### src/rtl/gen_pkg.sv
// Shared Genius datapath constants: symbol geometry defaults, colour codes
// and the length-counter width helper.
package gen_pkg;

  localparam int unsigned SYM_W_DEF = 4;
  localparam int unsigned DEPTH_DEF = 16;

  localparam logic [SYM_W_DEF-1:0] RED    = 4'h1;
  localparam logic [SYM_W_DEF-1:0] GREEN  = 4'h2;
  localparam logic [SYM_W_DEF-1:0] BLUE   = 4'h3;
  localparam logic [SYM_W_DEF-1:0] YELLOW = 4'h4;

  function automatic int unsigned len_w(input int unsigned depth);
    return $clog2(depth + 1);
  endfunction

endpackage

### src/rtl/seq_store.sv
// Symbol-sequence register: parallel load, append, clear, read pointer for
// playback and an in-place compare port for player input.
module seq_store
  import gen_pkg::*;
#(
  parameter int unsigned SYM_W = SYM_W_DEF,
  parameter int unsigned DEPTH = DEPTH_DEF
) (
  input  logic                        clk_i,
  input  logic                        r_n_i,
  input  logic                        clr_i,
  input  logic                        load_i,
  input  logic [SYM_W*DEPTH-1:0]      data_i,
  input  logic                        push_i,
  input  logic [SYM_W-1:0]            push_sym_i,
  input  logic                        rd_start_i,
  input  logic                        rd_next_i,
  input  logic                        chk_i,
  input  logic [SYM_W-1:0]            chk_sym_i,
  output logic [SYM_W*DEPTH-1:0]      q_o,
  output logic [SYM_W-1:0]            head_o,
  output logic [SYM_W-1:0]            rd_sym_o,
  output logic                        rd_valid_o,
  output logic [len_w(DEPTH)-1:0]     len_o,
  output logic                        full_o,
  output logic                        empty_o,
  output logic                        match_o,
  output logic                        miss_o,
  output logic                        done_o,
  output logic                        ovf_o
);

  localparam int unsigned N     = SYM_W * DEPTH;
  localparam int unsigned PTR_W = $clog2(DEPTH);
  localparam int unsigned LEN_W = len_w(DEPTH);

  logic [N-1:0]     mem_q, mem_d;
  logic [LEN_W-1:0] len_q, len_d;
  logic [PTR_W-1:0] rp_q, rp_d;
  logic             match_q, match_d;
  logic             miss_q, miss_d;
  logic             done_q, done_d;
  logic             ovf_q, ovf_d;

  logic [SYM_W-1:0] rd_sym;
  logic             rd_valid;
  logic             full;
  logic             rp_can_adv;

  // Pointer compares are done one bit wider than the length so rp+1 never wraps.
  assign rd_valid   = ({1'b0, (LEN_W)'(rp_q)}) < {1'b0, len_q};
  assign rp_can_adv = ((LEN_W+1)'(rp_q) + (LEN_W+1)'(1)) < {1'b0, len_q};
  assign full       = (len_q == LEN_W'(DEPTH));

  always_comb begin
    rd_sym = '0;
    for (int unsigned k = 0; k < DEPTH; k++) begin
      if (PTR_W'(k) == rp_q) rd_sym = mem_q[N-1-k*SYM_W -: SYM_W];
    end
  end

  always_comb begin
    mem_d   = mem_q;
    len_d   = len_q;
    rp_d    = rp_q;
    match_d = 1'b0;
    miss_d  = 1'b0;
    done_d  = 1'b0;
    ovf_d   = 1'b0;

    if (clr_i) begin
      mem_d = '0;
      len_d = '0;
      rp_d  = '0;
    end else if (load_i) begin
      mem_d = data_i;
      len_d = LEN_W'(DEPTH);
      rp_d  = '0;
    end else begin
      if (push_i) begin
        if (!full) begin
          for (int unsigned k = 0; k < DEPTH; k++) begin
            if (LEN_W'(k) == len_q) mem_d[N-1-k*SYM_W -: SYM_W] = push_sym_i;
          end
          len_d = len_q + LEN_W'(1);
        end else begin
          ovf_d = 1'b1;
        end
      end

      // Read side sees pre-edge mem; a concurrent push only writes index len > rp.
      if (rd_start_i) begin
        rp_d = '0;
      end else if (chk_i) begin
        if (rd_valid && (chk_sym_i == rd_sym)) begin
          match_d = 1'b1;
          if (rp_can_adv) rp_d = rp_q + PTR_W'(1);
          else            done_d = 1'b1;
        end else begin
          miss_d = 1'b1;
        end
      end else if (rd_next_i) begin
        if (rp_can_adv) rp_d = rp_q + PTR_W'(1);
      end
    end
  end

  always_ff @(posedge clk_i or negedge r_n_i) begin
    if (!r_n_i) begin
      mem_q   <= '0;
      len_q   <= '0;
      rp_q    <= '0;
      match_q <= 1'b0;
      miss_q  <= 1'b0;
      done_q  <= 1'b0;
      ovf_q   <= 1'b0;
    end else begin
      mem_q   <= mem_d;
      len_q   <= len_d;
      rp_q    <= rp_d;
      match_q <= match_d;
      miss_q  <= miss_d;
      done_q  <= done_d;
      ovf_q   <= ovf_d;
    end
  end

  assign q_o        = mem_q;
  assign head_o     = mem_q[N-1 -: SYM_W];
  assign rd_sym_o   = rd_sym;
  assign rd_valid_o = rd_valid;
  assign len_o      = len_q;
  assign full_o     = full;
  assign empty_o    = (len_q == '0);
  assign match_o    = match_q;
  assign miss_o     = miss_q;
  assign done_o     = done_q;
  assign ovf_o      = ovf_q;

endmodule

### config.mk
export PLATFORM = ihp-sg13g2
export DESIGN_NAME = seq_store
export DESIGN_NICKNAME = d
export VERILOG_FILES = /design/src/rtl/gen_pkg.sv /design/src/rtl/seq_store.sv
export SDC_FILE = /design/constraint.sdc
export NUM_CORES = 1
export LEC_CHECK = 0
export BUFFER_PORTS_ARGS = -buffer_cell sg13g2_buf_1
export CORE_MARGIN = 20
export CORE_UTILIZATION = 26
export CTS_CLUSTER_SIZE = 6
export DETAILED_ROUTE_END_ITERATION = 16
export SETUP_SLACK_MARGIN = 0.5
export SYNTH_ARGS = -nofsm -noshare
export SYNTH_HDL_FRONTEND = slang
export SYNTH_SLANG_ARGS = --single-unit
### constraint.sdc
create_clock -name clk_i -period 2.1 [get_ports clk_i]
set_input_delay 0.42 -clock clk_i [delete_from_list [all_inputs] [get_ports clk_i]]
set_output_delay 0.42 -clock clk_i [all_outputs]
set_load 0.01 [all_outputs]
==> results.sh, run 1 <==
export IMPL_fanout_violations=1
export IMPL_total_switching_power_mw=0.841
export IMPL_topRoutingLayerUsed="Metal5"
export IMPL_dominantRegCellSynth="sg13g2_dfrbpq_1"
export IMPL_clock_path_buffers=2
export IMPL_cpMaxStageDelayCell="sg13g2_or4_1"
export IMPL_worst_path_max_fanout=6
export IMPL_cts_htree_levels=4
export IMPL_drt_iter0_markers=346
export IMPL_die_w_um=224
export IMPL_path_cells="buf_8, buf_1, nor2b_1, a22oi_1, a22oi_1, or4_1, or2_1, a221oi_1, buf_2, a21o_2, nand4_1, a21oi_1"
export IMPL_synth_ff_latch_count=77
export IMPL_worstSetupStartpointType="flip-flop"
export IMPL_postSynthNetCount=633
export IMPL_yosysTopAreaCellShare_pct=42.8
export IMPL_layout_cells_most_common="sg13g2_buf_1"
export IMPL_finalCritPeriodShare_pct=88.6
export IMPL_crit_path_end_kind="flip-flop"
export IMPL_cts_root_buffer="sg13g2_buf_8"
export IMPL_worst_setup_hold_path_clk_slew_ps=30
export IMPL_placement_setup_worst_slack_ps=51.2
export IMPL_finish_net_count=858
export IMPL_wirelength_metal2_mm=13.8
export IMPL_post_route_cells_drive_above_1_share_pct=9.36
export IMPL_via_count_of_the_first_global_routing_pass=4866
export IMPL_hold_class="primary input to flip-flop"
export IMPL_row_count=47
export IMPL_fp_dieH_um=224
export IMPL_placeableCoreArea_um2=32700
export IMPL_netSwitchingFraction_pct=19.3
export IMPL_dr_wl_metal3_mm=12.9
export IMPL_postLayoutCoreUtil_pct=35.0
export IMPL_globalplace_congestion=0.592
export IMPL_static_leakage_power_nw=1390
export IMPL_crit_required_ps=2270
export IMPL_drc_errors=0
export IMPL_layout_cells_most_common_list="sg13g2_buf_1, sg13g2_a21oi_1, sg13g2_nand2_1"
export IMPL_cts_hold_buffers=0
export IMPL_global_route_usage_total_pct=7.22
export IMPL_fmaxAchievable_ghz=0.537
export IMPL_slew_headroom_pct=80.0
export IMPL_cell_seen_most_often_among_critical_path_stages="sg13g2_a22oi_1"
export IMPL_final_antenna_net_count=0
export IMPL_comb_power_share_pct=10.4
export IMPL_tapcell_inserted=0
export IMPL_yosysUniqueCellTypes=34
export IMPL_cts_inserted_buffers=17
export IMPL_final_setup_skew_ps=12.0
export IMPL_grt_first_pass_wirelength_mm=39.1
export IMPL_timing_max_cap_violations=0
export IMPL_synth_top_cells_by_area="sg13g2_dfrbpq_1, sg13g2_mux2_1, sg13g2_a21oi_1"
export IMPL_synth_seq_area_share_pct=42.8
export IMPL_finalWorstSetupSlack_ps=239
export IMPL_grt_max_degree=17
export IMPL_die_area_um2=50200
export IMPL_routed_via_density=6.05
export IMPL_start_util_pct=27.0
export IMPL_path_buf_inv=3
export IMPL_clock_sink_count=77
export IMPL_syn_area_um2=8810
export IMPL_setup_viol_count_final=0
export IMPL_max_vdd_ir_drop_v=0.00542
export IMPL_timing_max_transition_violations_final=0
export IMPL_syn_inst=553
export IMPL_period_minus_slack_ps=1860
export IMPL_yosys_warnings=1
export IMPL_detailed_place_hpwl_mm=23.2
export IMPL_fin_setup_tns_ps=0
export IMPL_insertedDiodeCount=0
export IMPL_antenna_found_initial=0
export IMPL_globalRoute_totalOverflow=0
export IMPL_timing_critical_path_arrival_ps=2040
export IMPL_metal4_length_mm=1.00
export IMPL_final_hold_violations=0
export IMPL_io_buffer_count=163
export IMPL_critPathMaxStageDelay_ps=280
export IMPL_violations="fanout limit"
export IMPL_routed_wl_mm=27.7
export IMPL_timing_worst_setup_path_type="flip-flop to flip-flop"
export IMPL_status="finished with violations"
export IMPL_internal_power_mw=3.52
export IMPL_boundary_pins=164
export IMPL_avgRoutedWirePerCell_um=35.0
export IMPL_power_per_cell_area_nw_per_um2=382
export IMPL_drt_pre_antenna_iters=5
export IMPL_per_instance_average_area_after_synthesis_um2=15.9
export IMPL_synth_top_cell_by_area="sg13g2_dfrbpq_1"
export IMPL_clk_latency_ps=310
export IMPL_rsz_0062_raised_after_global_routing="yes"
export IMPL_dr_total_vias=4782
export IMPL_tightestPinTransition_ps=501
export IMPL_power_sequential_fraction_pct=50.0
export IMPL_timing_critical_path_max_delay_family="simple AND/OR/NAND/NOR gates"
export IMPL_layout_area_overhead_vs_synth_pct=29.6
export IMPL_share_of_power_burned_in_the_clock_network_pct=39.6
export IMPL_cts_tree="done"
synth_stat cells (2+ instances only):
| master | n |
|---|---|
| sg13g2_and2_2 | 2 |
| sg13g2_or3_1 | 5 |
| sg13g2_or2_1 | 5 |
| sg13g2_nand3b_1 | 10 |
| sg13g2_inv_1 | 14 |
| sg13g2_o21ai_1 | 21 |
| sg13g2_buf_2 | 3 |
| sg13g2_xor2_1 | 2 |
| sg13g2_a21o_1 | 7 |
| sg13g2_a221oi_1 | 4 |
| sg13g2_a22oi_1 | 10 |
| sg13g2_nor2_2 | 2 |
| sg13g2_buf_8 | 6 |
| sg13g2_nor3_1 | 8 |
| sg13g2_nor2b_1 | 20 |
| sg13g2_and2_1 | 12 |
| sg13g2_mux2_1 | 77 |
| sg13g2_a21oi_1 | 92 |
| sg13g2_dfrbpq_1 | 77 |
| sg13g2_buf_4 | 5 |
| sg13g2_nand3_1 | 11 |
| sg13g2_nand4_1 | 4 |
| sg13g2_nand2_1 | 86 |
| sg13g2_xnor2_1 | 2 |
| sg13g2_nor2_1 | 15 |
| sg13g2_nand2b_1 | 11 |
| sg13g2_buf_1 | 35 |
stage by stage:
stage                     power (mW)  hold WS [ps]  std cells  cell area, um^2
after floorplan                 2.40           333        553             8830
after global placement          2.63           322        738            10000
after detailed placement        2.64           326        738            10000
after CTS                       4.38           307        787            11200
after global routing            4.49           284        791            11400
final                           4.37           319        791            11400
what timing repair did:
action | in CTS | in global routing
cloned | 0 | 0
setup endpoints to repair | 13 | 15
gates resized for setup | 44 | 23
pin swaps | 9 | 11
setup buffers | 17 | 4
cell type report:
type,count,area [um^2]
Sequential cell,77,3780
Clock inverter,3,16.3
Timing Repair Buffer,255,2160
Multi-Input combinational cell,412,4540
Fill cell,2130,21200
Clock buffer,29,836
Inverter,15,87.1
state kept, by name, summed over array words and instances (netlist names):
name and count:
miss_o 1, match_o 1, len_o 5, done_o 1
ovf_o 1, rp_q 4, q_o 64
kinds of logic (layout without fill, tap and decap cells):
| group | count (synthesis) | count (layout) | synth area share [%] |
|---|---|---|---|
| AO/OA/AOI/OAI | 136 | 136 | 14.9 |
| flip-flops | 77 | 77 | 42.8 |
| XOR/XNOR | 4 | 4 | 0.659 |
| buffers and inverters | 64 | 302 | 6.57 |
| AND/OR/NAND/NOR | 194 | 194 | 18.8 |
| multiplexers | 78 | 78 | 16.3 |
power by group through the flow:
stage | combinational, mW | sequential (mW) | clock [mW]
2_1_floorplan | 0.214 | 2.18 | 0
4_1_cts | 0.452 | 2.18 | 1.74
3_5_place_dp | 0.438 | 2.20 | 0
6_report | 0.456 | 2.18 | 1.73
3_3_place_gp | 0.434 | 2.20 | 0
5_1_grt | 0.499 | 2.19 | 1.80
worst paths after layout:
path	from	end	slack, ps	cells after the start
max	rp_q[3]	rp_q[2]	240	12
min	chk_i	miss_o	320	3
max reg2reg	rp_q[3]	rp_q[2]	240	12
min reg2reg	q_o[17]	q_o[17]	330	1
max in group asynchronous	r_n_i	rp_q[3]	1140	3
min in group asynchronous	r_n_i	q_o[5]	390	1
worst reg2reg max path, stage by stage (launching register included):
cell and delay, ps:
sg13g2_dfrbpq_2 240, sg13g2_buf_8 100, sg13g2_buf_1 120, sg13g2_nor2b_1 70, sg13g2_a22oi_1 90, sg13g2_a22oi_1 70, sg13g2_or4_1 280, sg13g2_or2_1 130
sg13g2_a221oi_1 150, sg13g2_buf_2 140, sg13g2_a21o_2 140, sg13g2_nand4_1 120, sg13g2_a21oi_1 90
metal layers:
layer,up-vias,global-route usage (%)
Metal4,2,0.339
Metal5,-,0
Metal3,147,12.1
Metal1,2436,-
Metal2,2197,16.9
Power figures use the tool's default switching activity.
==> run 2, diff against run 1 <==
--- a/config.mk
+++ b/config.mk
@@ -10,7 +10,9 @@
 export CORE_UTILIZATION = 26
 export CTS_CLUSTER_SIZE = 6
 export DETAILED_ROUTE_END_ITERATION = 16
+export REMOVE_ABC_BUFFERS = 1
 export SETUP_SLACK_MARGIN = 0.5
+export SKIP_LAST_GASP = 1
 export SYNTH_ARGS = -nofsm -noshare
 export SYNTH_HDL_FRONTEND = slang
 export SYNTH_SLANG_ARGS = --single-unit
==> run 2 against run 1 <==
Net effect: the flow still finishes with violations (fanout limit); sequential share of layout area decreased by 0.39 points; cell count increased by 1.0%; via count increased by 1.7%; critical path depth increased by 1; sequential cell count unchanged; first-iteration DRC count decreased by 29%; non-clock buffer count increased by 20; design area increased by 1.2%; critical path type unchanged.
==> results.sh, run 2 (synthesis gave the netlist of run 1 again) <==
export IMPL_worst_hold_path_num_cells=1
export IMPL_die_w_um=224
export IMPL_layout_cells_most_common="sg13g2_buf_1"
export IMPL_fp_dieH_um=224
export IMPL_layout_cells_most_common_list="sg13g2_buf_1, sg13g2_a21oi_1, sg13g2_nand2_1"
export IMPL_max_vdd_ir_drop_v=0.00589
export IMPL_cell_seen_most_often_among_critical_path_stages="sg13g2_buf_1"
export IMPL_global_route_usage_total_pct=7.30
export IMPL_share_of_power_burned_in_the_clock_network_pct=38.2
export IMPL_rsz_0062_raised_after_global_routing="yes"
export IMPL_worst_setup_path_startpoint="rp_q[1]"
export IMPL_via_count_of_the_first_global_routing_pass=5029
export IMPL_dr_total_vias=4861
export IMPL_worst_setup_hold_path_clk_slew_ps=30
export IMPL_cts_tree="done"
export IMPL_fin_setup_tns_ps=0
export IMPL_insertedDiodeCount=0
export IMPL_path_cells="buf_8, mux2_1, a22oi_1, o21ai_1, nor4_2, buf_1, buf_1, buf_1, mux2_1, and2_2, a21o_2, a21o_1, a21oi_1"
export IMPL_static_leakage_power_nw=1390
export IMPL_placement_setup_worst_slack_ps=66.3
export IMPL_avgRoutedWirePerCell_um=34.6
export IMPL_total_power_mw=4.27
export IMPL_clock_sink_count=77
export IMPL_critPathMaxStageDelay_ps=250
export IMPL_crit_required_ps=2260
export IMPL_globalplace_congestion=0.568
export IMPL_antenna_found_initial=0
export IMPL_final_setup_skew_ps=7.25
export IMPL_clk_latency_ps=300
export IMPL_start_util_pct=27.0
export IMPL_final_hold_violations=0
export IMPL_slew_headroom_pct=80.9
export IMPL_power_sequential_fraction_pct=50.9
export IMPL_internal_power_mw=3.46
export IMPL_globalRoute_totalOverflow=0
export IMPL_tightestPinTransition_ps=479
export IMPL_io_buffer_count=163
export IMPL_grt_max_degree=17
export IMPL_violations="fanout limit"
export IMPL_wirelength_metal2_mm=13.9
export IMPL_cts_root_buffer="sg13g2_buf_8"
export IMPL_detailed_place_hpwl_mm=23.1
export IMPL_finish_net_count=878
export IMPL_period_minus_slack_ps=1840
export IMPL_worstSetupStartpointType="flip-flop"
export IMPL_fmaxAchievable_ghz=0.543
export IMPL_boundary_pins=164
export IMPL_drt_iter0_markers=246
export IMPL_netSwitchingFraction_pct=19.0
export IMPL_cts_inserted_buffers=17
export IMPL_placeableCoreArea_um2=32700
export IMPL_postLayoutCoreUtil_pct=35.4
export IMPL_power_per_cell_area_nw_per_um2=370
export IMPL_setup_viol_count_final=0
export IMPL_timing_max_cap_violations=0
export IMPL_finalCritPeriodShare_pct=87.7
export IMPL_dr_wl_metal3_mm=12.9
export IMPL_metal4_length_um=880
export IMPL_drt_pre_antenna_iters=4
export IMPL_drc_errors=0
export IMPL_total_switching_power_mw=0.811
export IMPL_hold_class="flip-flop to flip-flop"
export IMPL_cpMaxStageDelayCell="sg13g2_dfrbpq_2"
export IMPL_final_hold_worst_slack_ps=327
export IMPL_worst_path_max_fanout=8
export IMPL_timing_critical_path_arrival_ps=2000
export IMPL_row_count=47
export IMPL_final_antenna_net_count=0
export IMPL_routed_wl_mm=27.7
export IMPL_largest_register_ff_count=64
export IMPL_post_route_cells_drive_above_1_share_pct=10.4
export IMPL_timing_worst_setup_path_type="flip-flop to flip-flop"
export IMPL_crit_path_end_kind="flip-flop"
export IMPL_cts_htree_levels=4
export IMPL_die_area_um2=50200
export IMPL_ff2ff_path_depth=13
export IMPL_grt_first_pass_wirelength_mm=39.7
export IMPL_finalWorstSetupSlack_ps=258
export IMPL_status="finished with violations"
export IMPL_comb_power_share_pct=10.9
export IMPL_fanout_violations=1
export IMPL_timing_max_transition_violations_final=0
export IMPL_routed_via_density=6.08
export IMPL_tapcell_inserted=0
export IMPL_worstHoldStart="q_o[5]"
export IMPL_reg2reg_from="rp_q[1]"
export IMPL_layout_area_overhead_vs_synth_pct=31.2
export IMPL_clock_path_buffers=2
## run 2: cell count changes in the layout (fill, tap and decap cells not counted), sizes merged
cell / before / now
buf: 284 / 292
## run 2: routing by layer
| layer | global-route usage [%] | vias to the layer above | part of all wire, % |
|---|---|---|---|
| Metal1 | - | 2470 | - |
| Metal5 | 0 | - | 0.022 |
| Metal3 | 12.2 | 135 | 46 |
| Metal4 | 0.0955 | 2 | 3.2 |
| Metal2 | 17.5 | 2254 | 50 |
## run 2: power by group through the flow
| stage | combinational (mW) | sequential [mW] | clock, mW |
|---|---|---|---|
| 3_5_place_dp | 0.443 | 2.19 | 0 |
| 5_1_grt | 0.512 | 2.19 | 1.70 |
| 3_3_place_gp | 0.440 | 2.19 | 0 |
| 4_1_cts | 0.468 | 2.18 | 1.65 |
| 2_1_floorplan | 0.183 | 2.19 | 0 |
| 6_report | 0.466 | 2.18 | 1.63 |
## run 2: worst paths after layout
check | endpoint | slack, ps
worst max-delay path | rp_q[0] | 260
worst min-delay path | q_o[5] | 330
worst max register to register | rp_q[0] | 260
worst min register to register | q_o[5] | 330
max in group asynchronous | q_o[41] | 1150
min in group asynchronous | q_o[59] | 470
## run 2: critical path: cells and delay by family (launching register included)
kind,cells,cell delay (ps)
DFF,1,250
AOI/OAI and AO/OA,5,520
buffers and inverters,4,340
and+or+nand+nor,2,260
muxes,2,320
## run 2: area by class of cell
cell class | instances | area [um^2]
fillers | 2127 | 21100
multi-input cells | 412 | 4540
flip-flops and latches | 77 | 3780
repair buffers | 275 | 2380
clock buffers | 17 | 749
inverters | 15 | 85.3
clock inverters | 3 | 16.3
## run 2: per-stage QoR
step	instance area, um^2	cells
global placement	10100	743
finish	11600	799
global route	11600	799
floorplan	8320	504
CTS	11400	791
detailed placement	10100	744
## run 2: timing repair
| action | 4_1_cts | 5_1_grt |
|---|---|---|
| pin swaps | 24 | 15 |
| setup buffers | 27 | 8 |
| gates resized for setup | 57 | 14 |
| setup endpoints to repair | 13 | 14 |
| hold endpoints to repair | 0 | 0 |
| hold buffers | 0 | 0 |
==> run 3, diff against run 2 <==
--- a/config.mk
+++ b/config.mk
@@ -6,10 +6,13 @@
 export NUM_CORES = 1
 export LEC_CHECK = 0
 export BUFFER_PORTS_ARGS = -buffer_cell sg13g2_buf_1
+export CELL_PAD_IN_SITES_DETAIL_PLACEMENT = 0
+export CELL_PAD_IN_SITES_GLOBAL_PLACEMENT = 1
 export CORE_MARGIN = 20
 export CORE_UTILIZATION = 26
 export CTS_CLUSTER_SIZE = 6
 export DETAILED_ROUTE_END_ITERATION = 16
+export PLACE_DENSITY_LB_ADDON = 0.1
 export REMOVE_ABC_BUFFERS = 1
 export SETUP_SLACK_MARGIN = 0.5
 export SKIP_LAST_GASP = 1
==> run 3 against run 2 <==
Net effect: the run still ends with fanout limit unresolved; design area decreased by 1.4%; register-to-register slack about the same; global-route usage increased by 0.45 points; wire length increased by 5.0%; first-iteration DRC count decreased by 15%; die area unchanged; largest power group unchanged.
==> results.sh, run 3 (synthesis gave the netlist of run 1 again) <==
export IMPL_status="finished with violations"
export IMPL_violations="fanout limit"
export IMPL_post_route_cells_drive_above_1_share_pct=10.3
export IMPL_timing_worst_setup_path_type="flip-flop to output pin"
export IMPL_fanout_violations=1
export IMPL_timing_critical_path_arrival_ps=1430
export IMPL_rsz_0062_raised_after_global_routing="yes"
export IMPL_row_count=47
export IMPL_grt_max_degree=17
export IMPL_final_antenna_net_count=0
export IMPL_cts_root_buffer="sg13g2_buf_8"
export IMPL_globalRoute_totalOverflow=0
export IMPL_insertedDiodeCount=0
export IMPL_io_buffer_count=163
export IMPL_clk_latency_ps=300
export IMPL_metal4_length_um=405
export IMPL_internal_power_mw=3.46
export IMPL_drt_pre_antenna_iters=4
export IMPL_topRoutingLayerUsed="Metal4"
export IMPL_total_switching_power_mw=0.800
export IMPL_dpl_instance_area_um2=10100
export IMPL_timing_max_transition_violations_final=0
export IMPL_hold_class="primary input to flip-flop"
export IMPL_antenna_found_initial=0
export IMPL_routed_wl_mm=29.0
export IMPL_netSwitchingFraction_pct=18.8
export IMPL_slew_headroom_pct=83.1
export IMPL_tapcell_inserted=0
export IMPL_globalplace_congestion=0.573
export IMPL_crit_required_ps=1680
export IMPL_largest_register_ff_count=64
export IMPL_placeableCoreArea_um2=32700
export IMPL_wirelength_metal2_mm=14.6
export IMPL_power_per_cell_area_nw_per_um2=374
export IMPL_cts_inserted_buffers=17
export IMPL_layout_cells_most_common="sg13g2_buf_1"
export IMPL_postLayoutCoreUtil_pct=34.9
export IMPL_tightestPinTransition_ps=423
export IMPL_die_area_um2=50200
export IMPL_dr_wl_metal3_mm=14.0
export IMPL_power_sequential_fraction_pct=51.2
export IMPL_max_vdd_ir_drop_v=0.00724
export IMPL_fin_setup_tns_ps=0
export IMPL_numPlacedInstances=745
export IMPL_via_count_of_the_first_global_routing_pass=5234
export IMPL_fillerInstances=2203
export IMPL_comb_power_share_pct=10.6
export IMPL_global_route_usage_total_pct=7.75
export IMPL_finalCritPeriodShare_pct=88.3
export IMPL_cts_htree_levels=4
export IMPL_detailed_place_hpwl_mm=24.3
export IMPL_routed_via_density=5.92
export IMPL_drt_iter0_markers=209
export IMPL_period_minus_slack_ps=1850
export IMPL_finish_net_count=876
export IMPL_finalNonFillerCells=797
export IMPL_timing_max_cap_violations=0
export IMPL_start_util_pct=27.0
export IMPL_layout_cell_area_non_filler_um2=11400
export IMPL_fmaxAchievable_ghz=0.539
export IMPL_worstSetupStartpointType="flip-flop"
export IMPL_final_hold_worst_slack_ps=328
export IMPL_clock_path_buffers=2
export IMPL_cts_tree="done"
export IMPL_dr_total_vias=4721
export IMPL_crit_path_end_kind="output pin"
export IMPL_boundary_pins=164
export IMPL_final_setup_skew_ps=2.95
export IMPL_setup_viol_count_final=0
export IMPL_static_leakage_power_nw=1380
export IMPL_worst_path_max_fanout=5
export IMPL_layout_cells_most_common_list="sg13g2_buf_1, sg13g2_a21oi_1, sg13g2_nand2_1"
export IMPL_die_w_um=224
export IMPL_fp_dieH_um=224
export IMPL_layout_area_overhead_vs_synth_pct=29.3
export IMPL_clock_sink_count=77
export IMPL_cts_hold_buffers=0
export IMPL_final_hold_violations=0
export IMPL_drc_errors=0
export IMPL_grt_first_pass_wirelength_mm=42.1
export IMPL_worst_setup_hold_path_clk_slew_ps=30
export IMPL_share_of_power_burned_in_the_clock_network_pct=38.2
export IMPL_avgRoutedWirePerCell_um=36.4
[run 3: final cells by class]
cell class              instances  area (um^2)  share of cell area (%)
multi-input cells             412         4540                    39.9
flip-flops and latches         77         3780                    33.2
repair buffers                273         2220                    19.5
clock buffers                  17          749                    6.58
inverters                      15         87.1                   0.765
clock inverters                 3         16.3                   0.143
[run 3: repair_timing]
item,4_1_cts,5_1_grt
cloned,0,0
gates resized for setup,43,21
setup buffers,26,6
endpoints found under the setup margin,13,14
pin swaps,22,17
[run 3: final timing paths]
check	startpoint	end	slack (ps)	cells after the start
worst min register to register	q_o[35]	q_o[35]	330	1
max in group asynchronous	r_n_i	q_o[59]	1190	3
worst max register to register	rp_q[0]	rp_q[0]	250	13
worst max-delay path	rp_q[0]	rd_sym_o[1]	250	9
min in group asynchronous	r_n_i	q_o[60]	410	1
worst min-delay path	chk_i	miss_o	330	3
[run 3: metrics by stage]
step                worst slack [ps]  total power, mW
floorplan                        198             2.37
finish                           246             4.26
detailed placement               133             2.64
CTS                              245             4.29
global route                     165             4.41
global placement                 173             2.64
[run 3: critical path: stages, from the launching register on]
cell and delay, ps:
sg13g2_dfrbpq_2 220, sg13g2_buf_8 90, sg13g2_buf_8 70, sg13g2_or2_1 80, sg13g2_o21ai_1 80, sg13g2_a21o_1 140
sg13g2_nor4_2 220, sg13g2_buf_1 140, sg13g2_inv_2 30, sg13g2_buf_2 80
[run 3: power groups by stage]
stage               Sequential [mW]  Clock, mW  Combinational (mW)
global placement               2.20          0               0.441
CTS                            2.19       1.65               0.454
finish                         2.18       1.63               0.452
global route                   2.20       1.71               0.504
floorplan                      2.19          0               0.183
detailed placement             2.20          0               0.443
[run 3: routing by layer]
| metal | vias up | GRT usage (%) |
|---|---|---|
| Metal1 | 2459 | - |
| Metal2 | 2197 | 18.2 |
| Metal3 | 65 | 13.3 |
| Metal4 | 0 | 0.0608 |
| Metal5 | - | 0 |
